File: config.mk
export PLATFORM = ihp-sg13g2
export DESIGN_NAME = serial_subtractor
export DESIGN_NICKNAME = d
export VERILOG_FILES = /design/src/rtl/serial_subtractor.sv
export SDC_FILE = /design/constraint.sdc
export NUM_CORES = 1
export LEC_CHECK = 0
export BUFFER_PORTS_ARGS = -buffer_cell sg13g2_buf_4
export CAP_MARGIN = 20
export CORE_MARGIN = 17
export CORE_UTILIZATION = 40
export CTS_BUF_LIST = sg13g2_buf_8
export CTS_CLUSTER_DIAMETER = 200
export DETAILED_ROUTE_END_ITERATION = 10
export PLACE_DENSITY = 0.71
export SETUP_SLACK_MARGIN = 0.3
export SYNTH_ARGS = -nofsm -noshare
export SYNTH_HDL_FRONTEND = slang
export SYNTH_SLANG_ARGS = --single-unit
File: constraint.sdc
create_clock -name clk -period 1.1 [get_ports clk]
set_clock_uncertainty 0.15 [all_clocks]
set_input_delay 0.22 -clock clk [delete_from_list [all_inputs] [get_ports clk]]
set_output_delay 0.22 -clock clk [all_outputs]
set_load 0.02 [all_outputs]
File: src/rtl/serial_subtractor.sv
// Bit-serial subtractor: diff = a - b - bin, one bit per clock, LSB first.
// start/busy/done handshake; results held until the next completion.
module serial_subtractor #(
  parameter int WIDTH = 4
) (
  input  logic             clk,
  input  logic             reset,
  input  logic             start,
  input  logic [WIDTH-1:0] a,
  input  logic [WIDTH-1:0] b,
  input  logic             bin,
  output logic             busy,
  output logic             done,
  output logic [WIDTH-1:0] diff,
  output logic             borrow
);

  localparam int CW = $clog2(WIDTH);

  typedef enum logic [1:0] {
    S_IDLE,
    S_RUN,
    S_DONE
  } state_t;

  state_t           r_state;
  logic [WIDTH-1:0] r_a_sh;
  logic [WIDTH-1:0] r_b_sh;
  logic [WIDTH-2:0] r_d_sh;
  logic             r_br;
  logic [CW-1:0]    r_cnt;

  logic             w_d;
  logic             w_br;
  logic [WIDTH-1:0] w_d_nxt;
  logic             w_last;

  assign w_d     = r_a_sh[0] ^ r_b_sh[0] ^ r_br;
  assign w_br    = (~r_a_sh[0] & r_b_sh[0])
                 | (~(r_a_sh[0] ^ r_b_sh[0]) & r_br);
  // Only WIDTH-1 bits are stored; the last bit goes straight to diff.
  assign w_d_nxt = {w_d, r_d_sh};
  assign w_last  = (r_cnt == CW'(WIDTH - 1));

  always_ff @(posedge clk) begin
    if (reset) begin
      r_state <= S_IDLE;
      r_a_sh  <= '0;
      r_b_sh  <= '0;
      r_d_sh  <= '0;
      r_br    <= 1'b0;
      r_cnt   <= '0;
      busy    <= 1'b0;
      done    <= 1'b0;
      diff    <= '0;
      borrow  <= 1'b0;
    end else begin
      done <= 1'b0;
      unique case (r_state)
        S_IDLE, S_DONE: begin
          if (start) begin
            r_a_sh  <= a;
            r_b_sh  <= b;
            r_br    <= bin;
            r_cnt   <= '0;
            r_d_sh  <= '0;
            busy    <= 1'b1;
            r_state <= S_RUN;
          end else begin
            busy    <= 1'b0;
            r_state <= S_IDLE;
          end
        end
        S_RUN: begin
          r_a_sh <= r_a_sh >> 1;
          r_b_sh <= r_b_sh >> 1;
          r_br   <= w_br;
          r_d_sh <= w_d_nxt[WIDTH-1:1];
          r_cnt  <= r_cnt + CW'(1);
          if (w_last) begin
            diff    <= w_d_nxt;
            borrow  <= w_br;
            busy    <= 1'b0;
            done    <= 1'b1;
            r_state <= S_DONE;
          end
        end
        default: begin
          busy    <= 1'b0;
          r_state <= S_IDLE;
        end
      endcase
    end
  end

endmodule

File: ihp-sg13g2_excerpts/config.mk
# Excerpt of ihp-sg13g2/config.mk
# A value set with ?= is a default, which the design's own settings replace.
export DONT_USE_CELLS += \
sg13g2_lgcp_1 \
sg13g2_sighold \
sg13g2_slgcp_1 \
sg13g2_dfrbp_2
export MIN_ROUTING_LAYER    ?= Metal2
export MAX_ROUTING_LAYER    ?= Metal5
File: ihp-sg13g2_excerpts/tech.lef
# Excerpt of ihp-sg13g2/lef/sg13g2_tech.lef
LAYER Metal1
  TYPE ROUTING ;
  DIRECTION HORIZONTAL ;
  PITCH 0.42 ;
  WIDTH 0.16 ;
END Metal1
LAYER Metal2
  TYPE ROUTING ;
  DIRECTION VERTICAL ;
  PITCH 0.48 ;
  WIDTH 0.20 ;
END Metal2
LAYER Metal3
  TYPE ROUTING ;
  DIRECTION HORIZONTAL ;
  PITCH 0.42 ;
  WIDTH 0.20 ;
END Metal3
LAYER Metal4
  TYPE ROUTING ;
  DIRECTION VERTICAL ;
  PITCH 0.48 ;
  WIDTH 0.20 ;
END Metal4
LAYER Metal5
  TYPE ROUTING ;
  DIRECTION HORIZONTAL ;
  PITCH 0.42 ;
  WIDTH 0.20 ;
END Metal5
# Excerpt of ihp-sg13g2/lef/sg13g2_stdcell.lef
SITE CoreSite
  CLASS CORE ;
  SIZE 0.48 BY 3.78 ;
END CoreSite
File: ihp-sg13g2_excerpts/setRC.tcl
# Excerpt of ihp-sg13g2/setRC.tcl
# kohm/um and pF/um, for estimates until the routed wires are extracted.
set_layer_rc -layer Metal2 -resistance 2.53519E-03 -capacitance 1.69121E-04
set_layer_rc -layer Metal3 -resistance 1.54329E-03 -capacitance 1.82832E-04
set_layer_rc -layer Metal4 -resistance 6.31424E-04 -capacitance 1.66454E-04
set_layer_rc -layer Metal5 -resistance 6.84051E-04 -capacitance 8.57431E-05
set_wire_rc -signal -resistance 2.07259E-03 -capacitance 1.73072E-04
set_wire_rc -clock -resistance 2.48603E-03 -capacitance 1.44812E-04
File: ihp-sg13g2_excerpts/cells.lib
/* An excerpt, not the whole library; the values are those that the flow read. Cells: for some kinds
   of gate, the type with the most total area after synthesis of the first run. It also covers part
   of the worst setup path after layout of the first run. Delay tables are given for some arcs of
   that path. Other cells, attributes and tables are omitted. */
/* ihp-sg13g2/lib/sg13g2_stdcell_typ_1p20V_25C.lib */
library (sg13g2_stdcell_typ_1p20V_25C) {
  delay_model : table_lookup;
  capacitive_load_unit (1,pf);
  leakage_power_unit : "1pW";
  time_unit : "1ns";
  voltage_unit : "1V";
  input_threshold_pct_fall : 50;
  input_threshold_pct_rise : 50;
  nom_temperature : 25;
  nom_voltage : 1.2;
  output_threshold_pct_fall : 50;
  output_threshold_pct_rise : 50;
  slew_lower_threshold_pct_fall : 20;
  slew_lower_threshold_pct_rise : 20;
  slew_upper_threshold_pct_fall : 80;
  slew_upper_threshold_pct_rise : 80;
  operating_conditions (sg13g2_stdcell_typ_1p20V_25C) {
    process : 1;
    temperature : 25;
    voltage : 1.2;
  }
  lu_table_template (TIMING_DELAY_7x7ds1) {
    variable_1 : input_net_transition;
    variable_2 : total_output_net_capacitance;
  }
  cell (sg13g2_a21oi_1) {
    area : 9.072;
    cell_leakage_power : 114.477;
    pin (Y) {
      direction : "output";
      function : "!((A1*A2)+B1)";
      max_capacitance : 0.3;
    }
    pin (A1) {
      direction : "input";
      capacitance : 0.00301392;
    }
    pin (A2) {
      direction : "input";
      capacitance : 0.00304949;
    }
    pin (B1) {
      direction : "input";
      capacitance : 0.00287829;
    }
  }
  cell (sg13g2_a21oi_2) {
    area : 14.5152;
    pin (Y) {
      direction : "output";
      function : "!((A1*A2)+B1)";
      max_capacitance : 0.6;
      timing () {
        related_pin : "A1";
        timing_sense : negative_unate;
        timing_type : combinational;
        cell_rise (TIMING_DELAY_7x7ds1) {
          index_1 ("0.0186, 0.0966, 0.174, 0.3294, 0.6408, 1.263, 2.5074");
          index_2 ("0.001, 0.0468, 0.078, 0.1296, 0.216, 0.36, 0.6");
          values ( \
            "0.0426892, 0.17852, 0.269002, 0.418546, 0.668609, 1.08553, 1.78121", \
            "0.0672979, 0.210893, 0.301835, 0.45173, 0.702437, 1.11971, 1.81559", \
            "0.0802396, 0.238021, 0.330107, 0.480263, 0.7311, 1.14825, 1.84389", \
            "0.0951889, 0.285704, 0.384, 0.537452, 0.789222, 1.20678, 1.90207", \
            "0.110399, 0.361723, 0.476112, 0.64425, 0.905577, 1.32634, 2.02224", \
            "0.124845, 0.46811, 0.612654, 0.813549, 1.10723, 1.55231, 2.25791", \
            "0.1438, 0.608124, 0.804323, 1.06648, 1.4228, 1.93615, 2.69882" \
          );
        }
      }
    }
    pin (A1) {
      direction : "input";
      capacitance : 0.00581304;
    }
    pin (A2) {
      direction : "input";
      capacitance : 0.00608028;
    }
    pin (B1) {
      direction : "input";
      capacitance : 0.00564011;
    }
  }
  cell (sg13g2_dfrbpq_1) {
    area : 48.9888;
    cell_leakage_power : 510.516;
    pin (Q) {
      direction : "output";
      function : "IQ";
      max_capacitance : 0.3;
    }
    pin (CLK) {
      direction : "input";
      capacitance : 0.00276968;
    }
    pin (D) {
      direction : "input";
      capacitance : 0.00141962;
    }
    pin (RESET_B) {
      direction : "input";
      capacitance : 0.00508666;
    }
    ff (IQ,IQN) {
      clear : "RESET_B'";
      clocked_on : "CLK";
      next_state : "D";
    }
  }
  cell (sg13g2_mux2_1) {
    area : 18.144;
    cell_leakage_power : 246.339;
    pin (X) {
      direction : "output";
      function : "(!S*A0)+(S*A1)";
      max_capacitance : 0.3;
    }
    pin (A0) {
      direction : "input";
      capacitance : 0.00278055;
    }
    pin (A1) {
      direction : "input";
      capacitance : 0.00288461;
    }
    pin (S) {
      direction : "input";
      capacitance : 0.00505031;
    }
  }
  cell (sg13g2_nand2b_2) {
    area : 14.5152;
    pin (Y) {
      direction : "output";
      function : "!(!A_N*B)";
      max_capacitance : 0.6;
      timing () {
        related_pin : "A_N";
        timing_sense : positive_unate;
        timing_type : combinational;
        cell_fall (TIMING_DELAY_7x7ds1) {
          index_1 ("0.0186, 0.0966, 0.174, 0.3294, 0.6408, 1.263, 2.5074");
          index_2 ("0.001, 0.0468, 0.078, 0.1296, 0.216, 0.36, 0.6");
          values ( \
            "0.0842136, 0.188233, 0.254974, 0.364938, 0.548765, 0.855287, 1.36588", \
            "0.122387, 0.226631, 0.293458, 0.40356, 0.587554, 0.894106, 1.40512", \
            "0.148539, 0.254066, 0.320917, 0.431082, 0.615266, 0.92166, 1.43262", \
            "0.18721, 0.295218, 0.362141, 0.472347, 0.656424, 0.963047, 1.47398", \
            "0.240283, 0.354225, 0.421262, 0.53126, 0.715459, 1.02227, 1.53309", \
            "0.305728, 0.43165, 0.497936, 0.608675, 0.79228, 1.09934, 1.60973", \
            "0.386684, 0.53154, 0.601177, 0.71073, 0.894434, 1.20021, 1.71059" \
          );
        }
      }
    }
    pin (A_N) {
      direction : "input";
      capacitance : 0.00219968;
    }
    pin (B) {
      direction : "input";
      capacitance : 0.00561566;
    }
  }
  cell (sg13g2_nor2_1) {
    area : 7.2576;
    cell_leakage_power : 82.9235;
    pin (Y) {
      direction : "output";
      function : "!(A+B)";
      max_capacitance : 0.3;
    }
    pin (A) {
      direction : "input";
      capacitance : 0.00304068;
    }
    pin (B) {
      direction : "input";
      capacitance : 0.00291906;
    }
  }
}
Use of the excerpt's cells after synthesis of the first run
- instances and area (library cell ; count ; area of all instances (um^2)):
    dfrbpq_1 ; 22 ; 1077.8
    nor2_1 ; 21 ; 152.4
    mux2_1 ; 6 ; 108.9
    a21oi_1 ; 7 ; 63.5
    a21oi_2 ; 3 ; 43.5
    other types (19) ; 45 ; 502.4
    all cells ; 104 ; 1948.5

Slew, load and delay along the final worst setup path of the first run
Extracted parasitics: loads include the wires, and delays are computed at the effective capacitance, not at the whole load.
- path kind: register to register
- launch clock arrival: 0.1399 ns
- arcs (library cell ; arc ; transitions ; input wire delay (ns) ; input transition (ns) ; load (pF) ; cell delay (ns)):
    dfrbpq_2 ; CLK to Q ; rise to fall ; 0.0000 ; 0.0281 ; 0.0098 ; 0.1833
    nand2b_2 ; A_N to Y ; fall to fall ; 0.0001 ; 0.0288 ; 0.0141 ; 0.1189
    buf_2 ; A to X ; fall to fall ; 0.0002 ; 0.0596 ; 0.0120 ; 0.0950
    nor2_2 ; A to Y ; fall to rise ; 0.0001 ; 0.0317 ; 0.0393 ; 0.1575
    nand2_2 ; A to Y ; rise to fall ; 0.0006 ; 0.1759 ; 0.0077 ; 0.0820
    a21oi_2 ; A1 to Y ; fall to rise ; 0.0001 ; 0.0595 ; 0.0031 ; 0.0620
- arrival: 0.8397 ns
- required time: 0.9647 ns
- setup slack: 0.1250 ns

==> flow_summary.yaml, run 1 <==
run_status:
  status: "finished clean"
synthesis:
  synthMuxAreaShare: 0.0559
  synth-main-ff-cell: "dfrbpq_1"
  synth_top_area_frac: 0.553
  yosys_register_bits: 22
  yosysSeqAreaShare: 0.553
  synthesis.area_sq_mm: 0.00195
  synthTopCellsByArea: "dfrbpq_1 55%, nor2_1 7.8%, mux2_1 5.6%"
  yosys.cell_count.top_type: "dfrbpq_1"
  synthCells: 104
  synth_largest_area_cell: "dfrbpq_1"
  synthXorXnorAreaFrac: 0.0149
  synth_compound_area_frac: 0.0940
  synthSimpleGateAreaFrac: 0.235
  synth_common_cells: "22 x dfrbpq_1, 21 x nor2_1, 8 x nand2_1"
  synth_comb_area_leader: "simple AND/OR/NAND/NOR gates"
  yosysUniqueCellTypes: 24
  synth.avg_cell_area_sq_um: 18.7
  ys_warn_count: 1
global_routing:
  grt_max_degree: 9
  grt_antenna_before_repair: 0
  gr-total-overflow: 0
  grt_pass1_wl_um: 5480
  grt_use_total: 0.0463
  grt_pass1_vias: 941
run:
  cap_viol_max_count: 0
worst_setup_path:
  start_kind: "register"
  worst_ep_required_time_ns: 0.96
  worstPathCellList: "nand2b_2 -> buf_2 -> nor2_2 -> nand2_2 -> a21oi_2"
  cp_slowest_stage_delay_ns: 0.18
  worst-path-stages: 5
  path_buf_inv: 1
  crit_start: "r_state[1]"
  worstPathArrival_ns: 0.84
  end_kind: "register"
  r2r_start: "r_state[1]"
  r2r_slack_ns: 0.13
  crit_type: "reg2reg"
  cp_slowest_cell: "dfrbpq_2"
  worst-r2r-cell-count: 5
  r2r-end: "borrow"
  crit_fanout: 5
  cp-endpoint: "borrow"
  cp_top_family: "simple AND/OR/NAND/NOR gates"
routing:
  vias_per_cell: 4.98
  drt_iter0_drc: 34
  drt-wirelength-per-cell_um: 20.6
  metal4_wirelength_um: 70
  drt-metal2-wl_um: 2220
  wl_um: 3580
  drc: 0
  ant_nets: 0
  dr.pass1.iters: 4
  vias: 866
  wl_metal3_um: 1280
die:
  die_area_sq_mm: 0.0108
  initial_utilization: 0.439
  n_tap_cell: 0
  rows: 17
  io_pins: 19
  core-area_sq_mm: 0.00444
  fp.dieH_um: 104
  die_w_um: 104
power_and_ir_drop:
  p_leak_uw: 0.123
  vdd_drop_max_mv: 5.48
  power_density_mw_per_mm2: 674
sta:
  hold_viol: 0
  setup-tns-final_ns: 0
  setup_viol: 0
  setup_ws_ns: 0.125
  final-max-slew-violation-count: 0
  drv_fanout: 0
  worst_pin_slew_ns: 0.179
  grt_setup_unrepaired: "true"
  finalCritPeriodShare: 0.886
  maxSlewHeadroom: 0.928
  clock.fmax_ghz: 1.03
  min_period_ns: 0.975
clock_network:
  cts_tree: "done"
  cts_num_sinks: 22
  path_clk_slew_ns: 0.03
  h-tree-depth: 2
  root_buffer: "buf_8"
  hold_buffers: 0
  clockBufferDepth: 2
  clock_latency_ns: 0.14
  cts_buffers: 5
placement:
  dpl.hpwl_um: 2400
  post-place-ws_ns: 0.0474
  dpl.cell_count: 148
  place.gp.congestion: 0.467
  port_buffers: 18
  placed_area_sq_mm: 0.00240
layout:
  layoutNonFillerInstCount: 174
  fin_nets: 186
  seq_area_sq_mm: 0.00109
  fill_cells: 210
  syn_to_final_growth_pct: 47.9
  drive_gt1_frac: 0.477
  fin_area_sq_mm: 0.00288
  antenna_cells: 0
  multi_input_area_sq_um: 873
hold_path:
  hold_path.class: "in2reg"
worst register-to-register path: cells and delay by family, from the launching register on:
kind            cells  stage delay (ns)
flops               1             0.18
buf+inv             1             0.10
simple gates        3             0.36
compound gates      1             0.06
stage by stage:
step,power (uW),utilization,hold slack [ns]
6_report,1940,0.649,0.0949
5_1_grt,2000,0.649,0.101
4_1_cts,1900,0.601,0.0905
3_5_place_dp,1330,0.541,0.143
3_3_place_gp,1330,0.541,0.139
2_1_floorplan,1290,-,0.128
cell type report:
type	count	share of cell area
clock buffers	5	0.0409
clock inverters	2	0.00378
multi-input cells	75	0.303
flip-flops and latches	22	0.380
tie cells	22	0.0554
repair buffers	48	0.217
how the worst min path moves through the flow:
| stage | start | to | slack [ns] | cells past startpoint |
|---|---|---|---|---|
| 2_1_floorplan | r_d_sh[0] | diff[0] | 0.13 | 2 |
| 3_3_place_gp | diff[1] | diff[1] | 0.14 | 2 |
| 3_5_place_dp | diff[1] | diff[1] | 0.14 | 2 |
| 4_1_cts | reset | r_d_sh[2] | 0.09 | 2 |
| 5_1_grt | reset | r_a_sh[1] | 0.10 | 2 |
| 6_report | reset | r_d_sh[2] | 0.09 | 2 |
what timing repair did:
action | in CTS | in global routing
pin swaps | 7 | 12
setup buffers | 7 | 12
gates cloned | 0 | 0
gates resized for setup | 22 | 18
endpoints found under the setup margin | 28 | 28
routing by layer:
metal / part of all wire / global-route usage / vias up
Metal5: 0 / 0 / -
Metal4: 0.020 / 0 / 0
Metal3: 0.36 / 0.0693 / 13
Metal2: 0.62 / 0.123 / 373
Metal1: - / - / 480
cells by family (layout without fill, tap and decap cells):
group / Yosys count / after routing
muxes: 6 / 6
buffers and inverters: 6 / 55
AOI/OAI and AO/OA: 17 / 17
other: 1 / 22
xor gates and xnor gates: 2 / 2
DFF: 22 / 22
and+or+nand+nor: 50 / 50
report_power, final:
group / switching (uW) / total (uW) / internal, uW
logic: 109 / 236 / 128
registers: 20.0 / 1160 / 1140
clock network: 209 / 550 / 341
total: 338 / 1940 / 1600
cells in the final DEF (no fill, tap or decap), drive strengths merged:
master  count
nand3b      2
a21o        1
a21oi      10
dfrbpq     22
xnor2       2
tiehi      22
buf        53
nand2      13
a22oi       5
inv         2
nor3        6
mux2        6
nor2       23
nor2b       3
or2         1
o21ai       1
nand2b      2
state kept, by name, indices dropped and copies added, names as in the netlist, 2 cells and up:
name,flops
diff,4
r_d_sh,3
r_cnt,2
r_b_sh,4
r_a_sh,4
Note: power is estimated with default switching activity, not from simulation.
==> inputs of run 2 (changes only) <==
- GPL_ROUTABILITY_DRIVEN: default -> 0
- PLACE_DENSITY: 0.71 -> default
==> flow_summary.yaml, run 2 (same netlist as run 1, synthesis figures left out) <==
run_status:
  status: "finished clean"
clock_network:
  h-tree-depth: 2
  cts_num_sinks: 22
  clockBufferDepth: 2
  root_buffer: "buf_8"
  cts_buffers: 5
  cts_tree: "done"
  path_clk_slew_ns: 0.03
  clock_latency_ns: 0.14
die:
  fp.dieH_um: 104
  initial_utilization: 0.439
  die_w_um: 104
  n_tap_cell: 0
  io_pins: 19
  rows: 17
  core-area_sq_mm: 0.00444
  die_area_sq_mm: 0.0108
worst_setup_path:
  worstPathArrival_ns: 0.86
  end_kind: "register"
  cp_slowest_stage_delay_ns: 0.22
  cp_slowest_cell: "dfrbpq_2"
  start_kind: "register"
  worst_ep_required_time_ns: 0.97
  crit_type: "reg2reg"
  crit_fanout: 5
  worstPathCellList: "nor2b_2 -> nor2_2 -> buf_1 -> a22oi_1 -> nor2_1"
power_and_ir_drop:
  pwr-share-clk: 0.281
  p_seq_frac: 0.603
  p_int_uw: 1600
  combPwrFrac: 0.116
  p_leak_uw: 0.121
  swShare: 0.165
  power_density_mw_per_mm2: 673
  power_switching_uw: 316
  vdd_drop_max_mv: 3.75
sta:
  clock.fmax_ghz: 1.02
  drv_fanout: 0
  grt_setup_unrepaired: "true"
  setup_viol: 0
  fin_hold_ws_ns: 0.0963
  maxSlewHeadroom: 0.934
  setup_ws_ns: 0.116
  final-max-slew-violation-count: 0
  setup-tns-final_ns: 0
  min_period_ns: 0.984
  worst_pin_slew_ns: 0.167
  finalCritPeriodShare: 0.895
  hold_viol: 0
layout:
  layout_common_cells: "22 x tiehi, 22 x buf_1, 17 x buf_8"
  antenna_cells: 0
  fill_cells: 232
  top_regs: "diff x4, r_a_sh x4, r_b_sh x4"
  layoutNonFillerInstCount: 173
  drive_gt1_frac: 0.422
  fin_nets: 185
  syn_to_final_growth_pct: 46.0
  utilization: 0.641
run:
  cap_viol_max_count: 0
placement:
  post-place-ws_ns: 0.0413
  port_buffers: 18
  dpl.hpwl_um: 2310
  dpl.cell_count: 148
routing:
  drc: 0
  vias: 839
  dr.pass1.iters: 3
  vias_per_cell: 4.85
  ant_nets: 0
  wl_um: 3300
  drt_iter0_drc: 25
  drt-wirelength-per-cell_um: 19.0
global_routing:
  use_metal4: 0
  gr-total-overflow: 0
  grt_max_degree: 9
  grt_use_metal3: 0.0727
  grt_use_total: 0.0448
  grt-busiest-layer: "Metal2"
  grt_pass1_vias: 853
  grt_util_metal2: 0.111
  grt_antenna_before_repair: 0
  grt_pass1_wl_um: 5120
hold_path:
  hold_path.class: "in2reg"
run 2: cell count changes in the layout (fill, tap and decap cells not counted), moves of 2 or more:
cell	delta
buf_2	-4
nor2_1	+4
nor2_2	-4
a21oi_1	+3
a21oi_2	-3
buf_1	+3
dfrbpq_1	-2
dfrbpq_2	+2
run 2: worst max-delay path, delay by kind of cell (launching register included):
kind	cells	cell delay, ns
simple gates	3	0.33
compound gates	1	0.08
buf+inv	1	0.09
flops	1	0.22
run 2: stage by stage:
step,total power (uW),cell area (sq um)
after floorplan,1290,2150
after global placement,1330,2400
after detailed placement,1330,2400
after CTS,1890,2640
after global routing,1990,2840
final,1920,2840
run 2: worst paths after layout:
path                               from         to  slack [ns]  cells past startpoint
worst max-delay path               busy  r_d_sh[1]        0.12                      5
worst min-delay path              reset  r_a_sh[0]         0.1                      2
worst max register to register     busy  r_d_sh[1]        0.12                      5
worst min register to register  diff[2]    diff[2]        0.16                      2
run 2: cell type report:
class                      count  area [sq um]  area share
multi-input combinational     75           838       0.295
clock buffer                   5           118      0.0415
tie                           22           160      0.0561
clock inverter                 2          10.9     0.00383
timing repair buffer          47           621       0.218
sequential                    22          1100       0.386
run 2: layer usage:
metal / share of wire / vias up / wire length [um]
Metal2: 0.60 / 355 / 1980
Metal1: - / 482 / -
Metal4: 0.0018 / 0 / 6
Metal5: 0 / - / 0
Metal3: 0.40 / 2 / 1310
run 2: power by group through the flow:
stage | clock, uW | combinational (uW) | sequential (uW)
floorplan | 0 | 130 | 1160
global placement | 0 | 172 | 1160
detailed placement | 0 | 174 | 1160
CTS | 553 | 183 | 1150
global route | 586 | 243 | 1160
finish | 538 | 223 | 1160
run 2: timing repair:
| action | CTS | global route |
|---|---|---|
| setup buffers | 3 | 15 |
| hold buffers | 0 | 0 |
| pin swaps | 5 | 19 |
| gates resized for setup | 20 | 14 |
| endpoints found under the setup margin | 28 | 29 |
==> inputs of run 3 (changes only) <==
- BUFFER_PORTS_ARGS: -buffer_cell sg13g2_buf_4 -> default
- CORE_MARGIN: 17 -> 24
- DONT_BUFFER_PORTS: default -> 1
- clock period: 1.1 -> 1.13 ns (I/O delays scaled with it)
==> flow_summary.yaml, run 3 (same netlist as run 1, synthesis figures left out) <==
worst_setup_path:
  cp_slowest_cell: "dfrbpq_2"
  cp_top_family: "simple AND/OR/NAND/NOR gates"
  r2r_start: "busy"
  start_kind: "register"
  worstPathCellList: "nand2b_2 -> buf_2 -> nor2_2 -> nand2_1 -> a21oi_1"
  r2r-end: "diff[2]"
  crit_type: "reg2reg"
  crit_fanout: 5
  worst-r2r-cell-count: 5
  worst_ep_required_time_ns: 1.00
  path_buf_inv: 1
  r2r_slack_ns: 0.16
  cp_slowest_stage_delay_ns: 0.23
  worstPathArrival_ns: 0.84
  end_kind: "register"
clock_network:
  cts_tree: "done"
  root_buffer: "buf_8"
  clockBufferDepth: 2
  cts_num_sinks: 22
  clock_latency_ns: 0.14
  path_clk_slew_ns: 0.03
  h-tree-depth: 2
  cts_buffers: 5
routing:
  drt-wirelength-per-cell_um: 23.2
  drt-metal2-wl_um: 1870
  vias: 752
  drc: 0
  vias_per_cell: 5.41
  dr.pass1.iters: 4
  wl_metal3_um: 1290
  metal4_wirelength_um: 53
  ant_nets: 0
  wl_um: 3220
  highest-signal-layer: "Metal4"
  drt_iter0_drc: 41
die:
  rows: 17
  core-area_sq_mm: 0.00447
  die_area_sq_mm: 0.0139
  io_pins: 19
  fp.dieH_um: 118
  n_tap_cell: 0
  die_w_um: 118
  initial_utilization: 0.436
power_and_ir_drop:
  power_density_mw_per_mm2: 771
  p_seq_frac: 0.621
  power_switching_uw: 297
  p_int_uw: 1510
  swShare: 0.164
  vdd_drop_max_mv: 5.12
  combPwrFrac: 0.084
  pwr-share-clk: 0.295
  p_leak_uw: 0.144
layout:
  final_common_cell: "tiehi"
  antenna_cells: 0
  syn_to_final_growth_pct: 20.5
  fill_cells: 256
  top_regs: "diff x4, r_a_sh x4, r_b_sh x4"
  fin_area_sq_mm: 0.00235
  drive_gt1_frac: 0.317
  layout_common_cells: "22 x tiehi, 20 x dfrbpq_1, 12 x nor2_1"
  fin_nets: 150
hold_path:
  hp-start: "reset"
  hold_path.class: "in2reg"
  min_path_cells: 1
  whs_endpoint: "r_d_sh[2]"
global_routing:
  grt_use_total: 0.0343
  grt_max_degree: 23
  grt_pass1_wl_um: 4930
  grt_antenna_before_repair: 0
  grt_pass1_vias: 761
  gr-total-overflow: 0
sta:
  finalCritPeriodShare: 0.858
  setup-tns-final_ns: 0
  worst_pin_slew_ns: 0.170
  hold_viol: 22
  drv_fanout: 0
  setup_viol: 0
  fin_hold_ws_ns: -0.0131
  maxSlewHeadroom: 0.932
  clock.fmax_ghz: 1.03
  final-max-slew-violation-count: 0
  grt_setup_unrepaired: "true"
  min_period_ns: 0.969
run_status:
  violations: "negative hold slack"
  status: "complete, but fails checks"
placement:
  dpl.hpwl_um: 2280
  port_buffers: 0
  placed_area_sq_mm: 0.00210
run:
  cap_viol_max_count: 0
-- run 3: cell types whose count changed in the layout (fill, tap and decap cells not counted), moves of 2 or more --
| cell | change |
|---|---|
| buf_1 | -15 |
| buf_4 | -10 |
| buf_8 | -10 |
| dfrbpq_1 | +9 |
| dfrbpq_2 | -9 |
| nand2_1 | +3 |
| nand2_2 | -3 |
| nor2_1 | -2 |
| nor2_2 | +2 |
-- run 3: per-stage QoR --
stage / std cells / setup WS (ns) / util / total power [uW] / hold slack, ns
finish: 139 / 0.161 / 0.525 / 1810 / -0.0131
CTS: 137 / 0.148 / 0.514 / 1820 / -0.00972
detailed placement: 125 / 0.105 / 0.470 / 1260 / 0.138
global route: 139 / 0.0951 / 0.525 / 1880 / -0.0149
global placement: 125 / 0.125 / 0.470 / 1260 / 0.137
floorplan: 125 / 0.150 / - / 1250 / 0.128
-- run 3: what timing repair did --
| item | CTS | global route |
|---|---|---|
| pin swaps | 2 | 1 |
| endpoints found under the hold margin | 16 | 9 |
| setup endpoints to repair | 22 | 22 |
| setup buffers | 4 | 2 |
| gates resized for setup | 8 | 8 |
-- run 3: worst reg2reg max path: stages (launching register included) --
cell and delay, ns:
dfrbpq_2 0.23, nand2b_2 0.08, buf_2 0.09, nor2_2 0.12
nand2_1 0.09, a21oi_1 0.08
-- run 3: cell type report --
cell class / instances / area [sq um] / area share
flip-flops and latches: 22 / 1080 / 0.461
clock buffers: 5 / 118 / 0.0502
repair buffers: 12 / 131 / 0.0556
clock inverters: 3 / 16.3 / 0.00696
tie cells: 22 / 160 / 0.0680
multi-input cells: 75 / 842 / 0.359
-- run 3: worst max path at each step --
stage | start | end | slack, ns | depth (start not counted)
3_3_place_gp | busy | busy | 0.12 | 4
4_1_cts | busy | diff[2] | 0.15 | 5
2_1_floorplan | start | r_a_sh[0] | 0.15 | 5
5_1_grt | busy | diff[1] | 0.1 | 5
6_report | busy | diff[2] | 0.16 | 5
3_5_place_dp | busy | busy | 0.11 | 4
-- run 3: per-layer routing --
metal / global-route usage / vias to the layer above
Metal1: - / 420
Metal2: 0.0900 / 322
Metal3: 0.0519 / 10
Metal4: 0 / 0
Metal5: 0 / -
-- run 3: power by group through the flow --
| stage | clock network (uW) | logic [uW] | registers, uW |
|---|---|---|---|
| floorplan | 0 | 126 | 1130 |
| global route | 583 | 170 | 1130 |
| global placement | 0 | 126 | 1130 |
| finish | 534 | 152 | 1120 |
| CTS | 551 | 143 | 1120 |
| detailed placement | 0 | 130 | 1130 |
